<file path="config.mk">
export PLATFORM = asap7
export DESIGN_NAME = flit_vc_rx_port_flat
export DESIGN_NICKNAME = d
export VERILOG_FILES = /design/src/rtl/flit_vc_rx_port_if.sv /design/src/rtl/flit_vc_rx_port.sv /design/src/flat_wrapper.sv
export SDC_FILE = /design/constraint.sdc
export NUM_CORES = 1
export LEC_CHECK = 0
export BUFFER_PORTS_ARGS = -buffer_cell BUFx4_ASAP7_75t_R
export CAP_MARGIN = 20
export CORE_MARGIN = 0.5
export CORE_UTILIZATION = 50
export CORNER = BC
export CTS_CLUSTER_SIZE = 24
export DETAILED_ROUTE_END_ITERATION = 8
export PLACE_DENSITY = 0.69
export SLEW_MARGIN = 20
export SYNTH_ARGS = -nofsm -noshare
export SYNTH_HDL_FRONTEND = slang
export SYNTH_SLANG_ARGS = --single-unit
export TNS_END_PERCENT = 5
</file>
<file path="constraint.sdc">
# times in ps, capacitances in fF
create_clock -name CLK -period 510 [get_ports CLK]
set_input_delay 25.5 -clock CLK [delete_from_list [all_inputs] [get_ports CLK]]
set_output_delay 25.5 -clock CLK [all_outputs]
set_load 2 [all_outputs]
</file>
<file path="src/rtl/flit_vc_rx_port_if.sv">
// Drain-side handshake of the flit receive port: head flit, its VC and valid/ready.
interface flit_vc_rx_port_if #(
  parameter int FLIT_WIDTH = 16,
  parameter int VC_BITS    = 1
);
  logic [FLIT_WIDTH-1:0] deq_flit;
  logic [VC_BITS-1:0]    deq_vc;
  logic                  deq_valid;
  logic                  deq_ready;

  modport master (output deq_flit, output deq_vc, output deq_valid, input deq_ready);
  modport slave  (input deq_flit, input deq_vc, input deq_valid, output deq_ready);
endinterface

</file>
<file path="src/rtl/flit_vc_rx_port.sv">
// Credit-based flit receiver: per-VC FIFOs drained round-robin through one
// valid/ready port, returning one registered credit per dequeued flit.
module flit_vc_rx_port #(
  parameter int FLIT_WIDTH = 16,
  parameter int NUM_VCS    = 2,
  parameter int VC_BITS    = 1,
  parameter int VC_LSB     = 0,
  parameter int DEPTH      = 4
) (
  input  logic                  CLK,
  input  logic                  RST_N,
  input  logic [FLIT_WIDTH-1:0] putFlit_flit_in,
  input  logic                  EN_putFlit,
  output logic [VC_BITS:0]      getCredits,
  input  logic                  EN_getCredits,
  flit_vc_rx_port_if.master     deq,
  output logic                  overflow_err
);
  localparam int PTR_W = $clog2(DEPTH);

  logic [FLIT_WIDTH-1:0] mem [NUM_VCS][DEPTH];
  logic [PTR_W-1:0]      head [NUM_VCS];
  logic [PTR_W-1:0]      tail [NUM_VCS];
  logic [PTR_W:0]        cnt  [NUM_VCS];
  logic [VC_BITS-1:0]    rr_ptr;

  logic                  arrive;
  logic [VC_BITS-1:0]    vc_in;
  logic                  vc_ok;
  logic                  drop;
  logic                  fire;
  logic [NUM_VCS-1:0]    enq_v;
  logic [NUM_VCS-1:0]    deq_v;
  logic [NUM_VCS-1:0]    full_v;
  logic [VC_BITS-1:0]    sel;
  logic                  found;
  int                    idx;

  logic                  credit_vld_p1;
  logic [VC_BITS-1:0]    credit_vc_p1;

  // The poll strobe carries no information for this side of the link.
  logic                  unused_poll;
  assign unused_poll = EN_getCredits;

  // Stage p0: combinational round-robin pick and enqueue/dequeue decode
  always_comb begin
    sel   = '0;
    found = 1'b0;
    idx   = 0;
    for (int i = 0; i < NUM_VCS; i++) begin
      idx = (int'(rr_ptr) + i) % NUM_VCS;
      if (!found && cnt[idx] != '0) begin
        found = 1'b1;
        sel   = VC_BITS'(idx);
      end
    end
  end

  assign deq.deq_valid = found;
  assign deq.deq_vc    = found ? sel : '0;
  assign deq.deq_flit  = found ? mem[sel][head[sel]] : '0;
  assign fire          = found & deq.deq_ready;

  assign arrive = EN_putFlit & putFlit_flit_in[FLIT_WIDTH-1];
  assign vc_in  = putFlit_flit_in[VC_LSB +: VC_BITS];
  assign vc_ok  = (int'(vc_in) < NUM_VCS);

  always_comb begin
    drop = arrive & ~vc_ok;
    for (int v = 0; v < NUM_VCS; v++) begin
      full_v[v] = (cnt[v] == (PTR_W+1)'(DEPTH));
      deq_v[v]  = fire && (sel == VC_BITS'(v));
      // A full VC still accepts when its head leaves on the same edge.
      enq_v[v]  = arrive && vc_ok && (vc_in == VC_BITS'(v)) && (!full_v[v] || deq_v[v]);
      if (arrive && vc_ok && (vc_in == VC_BITS'(v)) && full_v[v] && !deq_v[v])
        drop = 1'b1;
    end
  end

  always_ff @(posedge CLK) begin
    for (int v = 0; v < NUM_VCS; v++)
      if (enq_v[v]) mem[v][tail[v]] <= putFlit_flit_in;
  end

  // Stage p1: pointer/count update and registered credit return
  always_ff @(posedge CLK) begin
    if (!RST_N) begin
      for (int v = 0; v < NUM_VCS; v++) begin
        head[v] <= '0;
        tail[v] <= '0;
        cnt[v]  <= '0;
      end
      rr_ptr        <= '0;
      credit_vld_p1 <= 1'b0;
      credit_vc_p1  <= '0;
      overflow_err  <= 1'b0;
    end else begin
      for (int v = 0; v < NUM_VCS; v++) begin
        if (enq_v[v]) tail[v] <= tail[v] + PTR_W'(1);
        if (deq_v[v]) head[v] <= head[v] + PTR_W'(1);
        case ({enq_v[v], deq_v[v]})
          2'b10:   cnt[v] <= cnt[v] + (PTR_W+1)'(1);
          2'b01:   cnt[v] <= cnt[v] - (PTR_W+1)'(1);
          default: cnt[v] <= cnt[v];
        endcase
      end
      if (fire) rr_ptr <= VC_BITS'((int'(sel) + 1) % NUM_VCS);
      credit_vld_p1 <= fire;
      credit_vc_p1  <= fire ? sel : '0;
      if (drop) overflow_err <= 1'b1;
    end
  end

  assign getCredits = {credit_vld_p1, credit_vc_p1};
endmodule

</file>
<file path="src/flat_wrapper.sv">
// flat-port wrapper written by rule: the top's interface ports become plain ports
module flit_vc_rx_port_flat 
#(
  parameter int FLIT_WIDTH = 16,
  parameter int NUM_VCS    = 2,
  parameter int VC_BITS    = 1,
  parameter int VC_LSB     = 0,
  parameter int DEPTH      = 4
)
  (CLK, RST_N, putFlit_flit_in, EN_putFlit, getCredits, EN_getCredits, overflow_err, deq_deq_flit, deq_deq_vc, deq_deq_valid, deq_deq_ready);
  flit_vc_rx_port_if #(.FLIT_WIDTH(FLIT_WIDTH), .VC_BITS(VC_BITS)) deq_i ();
  input  logic CLK;
  input  logic RST_N;
  input  logic [FLIT_WIDTH-1:0] putFlit_flit_in;
  input  logic EN_putFlit;
  output logic [VC_BITS:0] getCredits;
  input  logic EN_getCredits;
  output logic overflow_err;
  output wire logic [$bits(deq_i.deq_flit)-1:0] deq_deq_flit;
  output wire logic [$bits(deq_i.deq_vc)-1:0] deq_deq_vc;
  output wire logic [$bits(deq_i.deq_valid)-1:0] deq_deq_valid;
  input wire logic [$bits(deq_i.deq_ready)-1:0] deq_deq_ready;
  assign deq_deq_flit = deq_i.deq_flit;
  assign deq_deq_vc = deq_i.deq_vc;
  assign deq_deq_valid = deq_i.deq_valid;
  assign deq_i.deq_ready = deq_deq_ready;
  flit_vc_rx_port #(.FLIT_WIDTH(FLIT_WIDTH), .NUM_VCS(NUM_VCS), .VC_BITS(VC_BITS), .VC_LSB(VC_LSB), .DEPTH(DEPTH)) u_core (.CLK(CLK), .RST_N(RST_N), .putFlit_flit_in(putFlit_flit_in), .EN_putFlit(EN_putFlit), .getCredits(getCredits), .EN_getCredits(EN_getCredits), .deq(deq_i), .overflow_err(overflow_err));
endmodule
</file>
# Word level (Yosys, flattened, before mapping)
# Memory sizes are Yosys's and may differ from the RTL's. A register that Yosys moved wholly into a read port is not among the register bits.
# Cells that the tools add are included.
# word_totals
reg_bits,4
latchBits,0
mem_bits_rw,142
rom_bits,0
wordCells,135
memories,4
# mem_list
name,depth,word_bits,rd,rd_ports_with_merged_regs,wr,line,rtl
u_core.mem,2,64,1,0,1,flit_vc_rx_port.sv:21,logic [FLIT_WIDTH-1:0] mem [NUM_VCS][DEPTH];
u_core.cnt,2,3,4,1,2,flit_vc_rx_port.sv:24,logic [PTR_W:0] cnt [NUM_VCS];
u_core.head,2,2,3,0,2,flit_vc_rx_port.sv:22,logic [PTR_W-1:0] head [NUM_VCS];
u_core.tail,2,2,2,0,2,flit_vc_rx_port.sv:23,logic [PTR_W-1:0] tail [NUM_VCS];
# op_classes
addsub,10
multipliers,0
n_div,0
magnitude_cmp,5
n_eq_ne,6
n_shift,0
muxes,63
n_bitwise,17
n_reduce_logical,26
# op_table
operator,n
$mux 64,4
$mux 16,5
$demux 16 s2,2
$reduce_or 64->1,1
$mux 1,41
$bmux 16 s2,1
$mux 3,6
$logic_and 1x1->1,13
$or 1x1->1,10
$ge 3x3->1 const B,3
$not 2->3,3
$add 2x1->2 const B,4
$mux 2,4
$add 3x1->3 const B,2
$eq 3x3->1 const B,2
$lt 3x1->1 const B,2
$reduce_bool 3->1,2
$sub 3x1->3 const B,2
$logic_not 1->1,5
$eq 2x1->1 const B,2
$eq 2x2->1 const B,2
$reduce_or 2->1,2
$add 1x1->1 const B,2
$and 1x1->1,2
3 further kinds,5

# Longest topological paths before layout
# Gate-level depths: netlist of the first run.
# logic_depth
ltp_word,16
depth_mapped,10

# Least setup slack after synthesis of the first run
# Ideal clock, no wire load.
# synth_timing
kind,reg2out
start,memory u_core.cnt[0][1] in the netlist's numbering
end,output port deq_deq_flit[3]
arrival_time_ps,226.1
t_required_ps,484.5
path_slack_ps,258.4
stages_incl_launch_ff,11
path_buffers,4
path_cell_list,DFFHQNx1 BUFx4f AND4x1 BUFx3 NAND2x1 AO33x2 BUFx6f BUFx6f OR4x1 OA211x2 AOI22x1
# synth_rtl
element,line,rtl
from (decl),flit_vc_rx_port.sv:24,
to (decl),flat_wrapper.sv:19,output wire logic [$bits(deq_i.deq_flit)-1:0] deq_deq_flit;

==> impl_results.md, run 1 <==
- Core area: roughly 210 um^2
- Flop pwr share: 0.265
- Combinational group share of total power: 0.569
- Via count: slightly below 8,000
- RR Endpoint: u_core.mem[1][5]
- TNS Setup: 0 ps
- Hold Worst Slack: approximately 3.0 ps
- Dpl ws: roughly 130 ps
- DP HPWL: about 1400 um
- Post-route DRC: 0
- Post-CTS Repair Setup Buffers: 0
- Vias in the first global route: 7,183
- Startpoint Class: register
- Final setup viols: 0
- Main synth FF type: DFFHQNx1
- Drt pass-1 iters: 4
- Synthesis warning total: 1
- M4 WL post-DR: 193 um
- Worst VDD drop: roughly 0.0057 V
- Slowest stage delay, CP: 63 ps
- Tmin final: 453 ps
- Avg Cell Area, Syn: about 0.13 um^2
- Measured slew at the worst slew-check pin: about 230 ps
- CP arrival: approximately 430 ps
- Max Buffers Root-to-Sink: 2
- Largest net degree at the start of global routing: 52
- Cell Area, Synth: ~110 um^2
- Synth top area share: 0.394
- Total area of sequential cells: 42.9 um^2
- Reg2Reg Depth: 6
- Worst-path maximum fanout: 30
- Max Cap Viol: 0
- Peak Freq: ~2200 MHz
- Cts hold-fix bufs: 38
- RSZ-0062 raised after global routing: no
- Slew Viols, Final: 0
- M3 routed WL: approximately 1200 um
- Netlist cell types: 36
- Final setup margin: roughly 57 ps
- Cell taking the most area after synthesis: DFFHQNx1
- Gr usage total: 0.117
- CTS tree: built
- Top cells by area, synth: DFFHQNx1, OA21x2, AO21x1
- Detailed Route WL: ~2300 um
- Root Driver: BUFx4
- Internal power: ~1.7 mW
- Async set or reset register ratio after synthesis: 0
- Sw power: between 1 and 1.5 mW
- M2 wire length: ~910 um
- Worst path required time: between 400 and 500 ps
- Most common cell in the netlist: DFFHQNx1
- Starting Density: 0.508
- Syn_nets: approximately 840
- Diode count: 0
- Status: completed
- Area grow syn2layout: 8.94%
- Flops & latches, synth: 147
- Crit-path slowest cell: DFFHQNx1
- Fin nets: about 870
- Fin. Hold Viols: 0
- WS Path Type: register to output pin
- Sw Ratio: 0.376
- Fin crit share: 0.888
- DIE HEIGHT: around 16 um
- Htree depth: 4
- GRT overflow: 0
- Port buffer count: 40
- Area after DPL: between 100 and 150 um^2
- Clk Latency, worst-skew pair: about 62 ps
- Rows: 54
- Fin area: ~120 um^2
- Crit-path cells: AND4x1 > AO211x2 > AND2x4 > INVx2 > OA211x2 > OR3x1 > OA22x2 > BUFx4
- Register-to-Register Setup Slack: approximately 180 ps
- Worst Path Buf+Inv: 2
- Worst Setup End Kind: output pin
- Max_slew headroom: 0.286
- Vias per cell: between 8 and 9
- Wire per inst: 2.42 um
- Reg2Reg Launch Point: u_core.rr_ptr
- Top cells by count, synth: DFFHQNx1, AO21x1, OA21x2
- Global-route wire length before repair: roughly 3600 um
- Sequential area share after synthesis: 0.394
- Final ANT Viol Nets: 0
- Worst Hold Class: input port to register
- Chip width: between 15 and 20 um
- Clock Power Share: 0.165
- Critical path origin: u_core.cnt[0][0]
- Pwr Density: 23,300 nW/um^2
- Initial DRC count: between 150 and 200
- Share of layout cells above drive strength 1: 0.334
- Fillers: roughly 1,100
- Mapped Cells: about 800
- GPL Wtd Cong: 0.547
- CP top delay family: compound AO/OA/AOI/OAI gates
- Area occupied by multi-input gates: slightly below 60 um^2
- Setup crit end: deq_deq_flit[15]
- Crit path depth: 8
- Die footprint: ~250 um^2
- Skew final: 3.85 ps
- Resize count post-CTS: 0
- Number of CTS-inserted buffers: 17
- Top Ports: 42
- Clk sinks: around 150
- Pleak: roughly 76 nW
- Clock transition at path regs: roughly 12 ps
cell type report:
cell class	instances	area share
Clock buffer	30	0.0464
Inverter	33	0.0124
Multi-Input combinational cell	565	0.491
Sequential cell	147	0.362
Tap cell	108	0.0266
Timing Repair Buffer	84	0.0621
per-layer routing:
layer	share of wire	vias up	global-route usage
M7	0	-	0
M6	0	0	0
M5	0.017	0	0.0237
M4	0.083	52	0.0278
M3	0.51	443	0.245
M2	0.39	4300	0.271
M1	-	2957	-
flip-flops by register name, summed over array words and instances (netlist names), named ones only:
| signal | count |
|---|---|
| u_core.cnt | 6 |
| u_core.credit_vc_p1 | 1 |
| u_core.credit_vld_p1 | 1 |
| u_core.head | 4 |
| u_core.mem | 128 |
| u_core.overflow_err | 1 |
| u_core.rr_ptr | 1 |
| u_core.tail | 4 |
power groups by stage:
stage          logic [mW]  clock network, mW  registers, mW
3_5_place_dp         1.56                  0          0.746
5_1_grt              1.63              0.474          0.739
2_1_floorplan        1.32                  0          0.719
4_1_cts              1.57              0.460          0.733
6_report             1.58              0.458          0.733
3_3_place_gp         1.55                  0          0.743
layout by cell type (no fill, tap or decap), types with 3 or more instances in the layout:
cell type    n
AOI22x1     14
AND2x2      15
AO211x2      4
BUFx2       43
INVx1       31
OAI21x1      3
BUFx3        5
BUFx10      16
BUFx4       41
OR2x2        9
DFFHQNx1   147
AOI211x1     8
AOI21x1      4
AO32x1      15
OA31x2      13
NAND2x1     77
AO31x2       4
OR3x1       29
XNOR2x2      5
AND4x1       9
OR4x1       20
AO221x1      3
NOR2x1      66
BUFx4f       4
OA21x2      90
OA211x2     25
BUFx12       4
AO21x1      93
AND3x1      47
worst min-delay path, cell delays in order:
cell and delay, ps:
BUFx2 10, BUFx4 21, AO21x1 17
worst min path at each step:
stage | start | to | slack, ps | cells past startpoint
finish | putFlit_flit_in[11] | u_core.mem[1][59] | 3 | 3
global route | putFlit_flit_in[11] | u_core.mem[0][11] | 0.3 | 3
global placement | u_core.mem[0][31] | u_core.mem[0][31] | 33 | 1
CTS | putFlit_flit_in[11] | u_core.mem[1][59] | 0.3 | 3
floorplan | RST_N | u_core.rr_ptr | 25 | 1
detailed placement | u_core.mem[0][31] | u_core.mem[0][31] | 33 | 1
cell families (layout without fill, tap and decap cells):
group | Yosys count | count (layout) | share of synthesized area
AOI/OAI and AO/OA | 283 | 283 | 0.298
and+or+nand+nor | 277 | 277 | 0.229
DFF | 147 | 147 | 0.394
buffers and inverters | 108 | 147 | 0.0713
xor gates and xnor gates | 5 | 5 | 0.00737
stage by stage:
| stage | power, mW | util | instances |
|---|---|---|---|
| CTS | 2.76 | 0.553 | 966 |
| global placement | 2.29 | 0.514 | 898 |
| finish | 2.77 | 0.553 | 967 |
| global route | 2.85 | 0.553 | 967 |
| detailed placement | 2.31 | 0.514 | 898 |
| floorplan | 2.04 | - | 820 |
Note: power is estimated with default switching activity, not from simulation.
==> run 2: changes to the inputs <==
==> constraint.sdc (replaced) <==
# times in ps, capacitances in fF
create_clock -name CLK -period 510 [get_ports CLK]
set_input_delay 25.5 -clock CLK [delete_from_list [all_inputs] [get_ports CLK]]
set_output_delay 25.5 -clock CLK [all_outputs]
set_load 1 [all_outputs]
==> run 2 against run 1 <==
  * Non-clock buffer count fell by 3
  * Clock power fell by 2%
  * Die area did not move
  * Combinational power fell by 3%
  * Routed wire length fell by 0.47%
  * Hold slack got worse by 0.37 ps
  * Via count rose by 1.2%
  * Worst setup slack got worse by 0.35 ps
==> impl_results.md, run 2 (synthesis results as in run 1) <==
- Global-route wire length before repair: between 3000 and 4000 um
- Clk Latency, worst-skew pair: between 60 and 70 ps
- Via count: roughly 8,000
- Clk sinks: about 150
- CP arrival: between 400 and 500 ps
- RSZ-0062 raised after global routing: no
- Area occupied by multi-input gates: just under 60 um^2
- Worst Setup End Kind: output pin
- Post-route DRC: 0
- Area grow syn2layout: 8.69%
- Port buffer count: 40
- Diode count: 0
- Initial DRC count: about 180
- Clock transition at path regs: between 10 and 15 ps
- Top Ports: 42
- Vias per cell: approximately 8.1
- Status: completed
- GRT overflow: 0
- Vias in the first global route: roughly 7,200
- Max_slew headroom: 0.300
- Slew Viols, Final: 0
- Final setup viols: 0
- Layout Cells excl Fill: between 900 and 1,000
- Worst path required time: between 400 and 500 ps
- WS Path Type: register to output pin
- Pleak: around 76 nW
- Drt pass-1 iters: 3
- Placed insts: 898
- Total area of sequential cells: about 43 um^2
- Peak Freq: approximately 2200 MHz
- Fillers: 1,068
- Worst-path maximum fanout: 30
- Measured slew at the worst slew-check pin: about 220 ps
- Max Buffers Root-to-Sink: 2
- Hold Worst Slack: between 2 and 3 ps
- Fin. Hold Viols: 0
- Max Cap Viol: 0
- Htree depth: 4
- Detailed Route WL: 2330 um
- Gr usage total: 0.116
- Starting Density: 0.508
- Worst Hold Class: input port to register
- Root Driver: BUFx4
- Skew final: between 4 and 5 ps
- GPL Wtd Cong: 0.544
- Pwr Density: 23,000 nW/um^2
- DIE HEIGHT: approximately 16 um
- Post-CTS Repair Setup Buffers: 0
- Share of layout cells above drive strength 1: 0.333
- CTS tree: built
- Number of CTS-inserted buffers: 17
- TNS Setup: 0 ps
- Largest net degree at the start of global routing: 52
- Tmin final: around 450 ps
- Die footprint: 248 um^2
- Max FFs per register: ~130
- Startpoint Class: register
- DP HPWL: around 1400 um
- Fin crit share: 0.889
- Final ANT Viol Nets: 0
- Fin nets: between 800 and 900
- Resize count post-CTS: 0
- Chip width: around 16 um
- Core area: ~210 um^2
- Worst VDD drop: ~0.007 V
- Commonest non-fill, non-tap cell in the layout: DFFHQNx1
- Wire per inst: 2.41 um
- Rows: 54
- Commonest cells after routing, fill and taps aside: DFFHQNx1, AO21x1, OA21x2
run 2: cell types whose count changed in the layout (fill, tap and decap cells not counted), sizes merged:
| cell | previous run | this run |
|---|---|---|
| BUF | 114 | 107 |
| INV | 33 | 38 |
run 2: what timing repair did:
| item | in CTS | in global routing |
|---|---|---|
| hold endpoints to repair | 125 | 6 |
| hold buffers | 34 | 2 |
| endpoints found under the setup margin | 0 | 0 |
run 2: worst paths after layout:
| kind | startpoint | to | slack [ps] | cells past startpoint |
|---|---|---|---|---|
| worst min-delay path | putFlit_flit_in[11] | u_core.mem[1][59] | 3 | 3 |
| worst min register to register | u_core.mem[1][0] | u_core.mem[1][0] | 34 | 1 |
| worst max register to register | u_core.cnt[0][0] | u_core.mem[1][37] | 183 | 6 |
| worst max-delay path | u_core.cnt[0][0] | deq_deq_flit[15] | 57 | 8 |
run 2: report_power, final:
group	internal, mW	total (mW)	switching (mW)	leakage [nW]
Clock	0.277	0.451	0.174	5.02
Sequential	0.632	0.733	0.101	21.0
Combinational	0.801	1.54	0.736	49.5
run 2: cell type report:
type / instances / share of cell area
multi-input combinational: 565 / 0.492
sequential: 147 / 0.363
timing repair buffer: 81 / 0.0604
clock buffer: 26 / 0.0427
tap: 108 / 0.0266
inverter: 33 / 0.0125
clock inverter: 5 / 0.00333
run 2: worst max-delay path, stage by stage, from the launching register on:
cell	delay, ps
DFFHQNx1	63
AND4x1	48
AO211x2	58
AND2x4	35
INVx2	42
OA211x2	47
OR3x1	21
OA22x2	18
BUFx4	18
run 2: per-layer routing:
metal  GRT usage  up-vias  wire length [um]
M7             0        -                 0
M6             0        0                 0
M5        0.0250        0                42
M4        0.0233       56               204
M3         0.238      489              1170
M2         0.277     4349               914
M1             -     2952                 -
run 2: metrics by stage:
stage	setup slack, ps	util	instance area [um^2]	power, mW
final	56.8	0.552	118	2.72
after floorplan	261	-	109	2.00
after CTS	63.1	0.551	118	2.72
after detailed placement	130	0.514	110	2.27
after global placement	133	0.514	110	2.26
after global routing	51.3	0.552	118	2.80
==> run 3: changes to the inputs <==
--- a/config.mk
+++ b/config.mk
@@ -5,6 +5,7 @@
 export SDC_FILE = /design/constraint.sdc
 export NUM_CORES = 1
 export LEC_CHECK = 0
+export ABC_CLOCK_PERIOD_IN_PS = 510
 export BUFFER_PORTS_ARGS = -buffer_cell BUFx4_ASAP7_75t_R
 export CAP_MARGIN = 20
 export CORE_MARGIN = 0.5
@@ -12,7 +13,7 @@
 export CORNER = BC
 export CTS_CLUSTER_SIZE = 24
 export DETAILED_ROUTE_END_ITERATION = 8
-export PLACE_DENSITY = 0.69
+export PLACE_DENSITY = 0.72
 export SLEW_MARGIN = 20
 export SYNTH_ARGS = -nofsm -noshare
 export SYNTH_HDL_FRONTEND = slang
==> run 3 against run 2 <==
  * Sequential power about the same
  * Critical path type unchanged
  * Register-to-register slack worse by 2 ps
  * Hold slack better by 0.49 ps
  * Worst setup slack about the same
  * Via count down 0.59%
  * Critical path depth unchanged
  * Global-route usage about the same
  * Largest cell class unchanged
  * Combinational power about the same
  * Highest routed layer unchanged
  * First-iteration DRC count down 16%
  * Largest power group unchanged
  * Cell count up 0.52%
==> impl_results.md, run 3 (synthesis results as in run 1) <==
- Tmin final: around 450 ps
- Initial DRC count: approximately 150
- Htree depth: 4
- Reg2Reg Depth: 6
- Status: completed
- Root Driver: BUFx4
- DP HPWL: between 1000 and 1500 um
- Clk Latency, worst-skew pair: around 63 ps
- Commonest cells after routing, fill and taps aside: DFFHQNx1, AO21x1, OA21x2
- Worst Hold Class: input port to register
- Measured slew at the worst slew-check pin: between 200 and 250 ps
- Final setup viols: 0
- GPL Wtd Cong: roughly 0.57
- Hold wc startpoint: deq_deq_ready
- Via count: roughly 7,800
- Port buffer count: 40
- Vias in the first global route: 7,237
- Global-route wire length before repair: ~3600 um
- Largest net degree at the start of global routing: 52
- Core area: around 210 um^2
- Reg2Reg Launch Point: u_core.rr_ptr
- Pwr Density: 23,000 nW/um^2
- Max Buffers Root-to-Sink: 2
- Post-route DRC: 0
- CTS tree: built
- Worst VDD drop: between 0.005 and 0.006 V
- Gr usage total: 0.116
- WS Path Type: register to output pin
- Fin nets: between 800 and 900
- Area grow syn2layout: 9.17%
- Diode count: 0
- Fin crit share: 0.889
- Vias per cell: between 8 and 9
- Max FFs per register: about 130
- Worst Setup End Kind: output pin
- Max Cap Viol: 0
- Hold path cells: 3
- Chip width: ~16 um
- Design Power: 2.74 mW
- Worst path required time: 485 ps
- Max_slew headroom: 0.320
- Resize count post-CTS: 0
- Register-to-Register Setup Slack: between 150 and 200 ps
- Rows: between 50 and 60
- Top Ports: 42
- Wire per inst: between 2 and 2.5 um
- Startpoint Class: register
- Pleak: 75.8 nW
- GRT overflow: 0
- RR Endpoint: u_core.mem[1][24]
- Starting Density: 0.508
- Worst-path maximum fanout: 30
- Detailed Route WL: between 2000 and 2500 um
- Clk sinks: between 100 and 150
- DIE HEIGHT: 15.7 um
- Die footprint: between 200 and 250 um^2
- Number of CTS-inserted buffers: 17
- Drt pass-1 iters: 4
- TNS Setup: 0 ps
- Slew Viols, Final: 0
- Fin. Hold Viols: 0
- Commonest non-fill, non-tap cell in the layout: DFFHQNx1
- Skew final: roughly 3.8 ps
- Final ANT Viol Nets: 0
- WHS Endpoint: u_core.credit_vld_p1
- Peak Freq: between 2000 and 2500 MHz
- Clock transition at path regs: ~12 ps
- Share of layout cells above drive strength 1: 0.336
- CP arrival: ~430 ps
- RSZ-0062 raised after global routing: no
## run 3: worst max-delay path by stage
stage,from,to,slack [ps],cells past startpoint
finish,u_core.cnt[0][0],deq_deq_flit[15],57,8
global route,u_core.cnt[0][0],deq_deq_flit[15],47,8
CTS,u_core.cnt[0][0],deq_deq_flit[15],61,8
detailed placement,u_core.cnt[0][0],deq_deq_flit[15],130,8
global placement,u_core.cnt[0][0],deq_deq_flit[15],133,8
floorplan,u_core.cnt[0][1],deq_deq_flit[3],261,10
## run 3: worst max-delay path, cell delays in order (launching register included)
cell and delay [ps]:
DFFHQNx1 63, AND4x1 48, AO211x2 55, AND2x4 37, INVx2 38, OA211x2 47, OR3x1 21, OA22x2 19
BUFx4 18
## run 3: layout make-up
class	count	area (um^2)
Clock buffer	26	5.25
Inverter	33	1.47
Sequential cell	147	42.9
Fill cell	1065	95.4
Clock inverter	5	0.365
Tap cell	108	3.15
Multi-Input combinational cell	565	58.1
Timing Repair Buffer	86	7.49
## run 3: per-stage QoR
| step | worst slack [ps] | cell area, um^2 | cells | utilization | hold WS [ps] |
|---|---|---|---|---|---|
| after global routing | 47.0 | 119 | 970 | 0.554 | 2.28 |
| final | 56.8 | 119 | 970 | 0.554 | 3.10 |
| after floorplan | 261 | 109 | 820 | - | 25.0 |
| after global placement | 133 | 110 | 897 | 0.514 | 33.6 |
| after CTS | 61.0 | 118 | 966 | 0.553 | 0.176 |
| after detailed placement | 130 | 110 | 897 | 0.514 | 33.6 |
## run 3: power breakdown
part | switching (mW) | total (mW) | internal, mW
Clock | 0.174 | 0.464 | 0.290
Combinational | 0.737 | 1.54 | 0.801
Sequential | 0.102 | 0.734 | 0.632
## run 3: routing by layer
layer  global-route usage  wire length (um)  vias to the layer above
M1                      -                 -                     2962
M2                  0.271               878                     4274
M3                  0.237              1150                      504
M4                 0.0291               241                       60
M5                 0.0267                42                        0
M6                      0                 0                        0
M7                      0                 0                        -
## run 3: what timing repair did
item / in CTS / in global routing
setup endpoints to repair: 0 / 0
hold endpoints to repair: 125 / 19
setup buffers: 0 / 0
hold buffers: 38 / 4
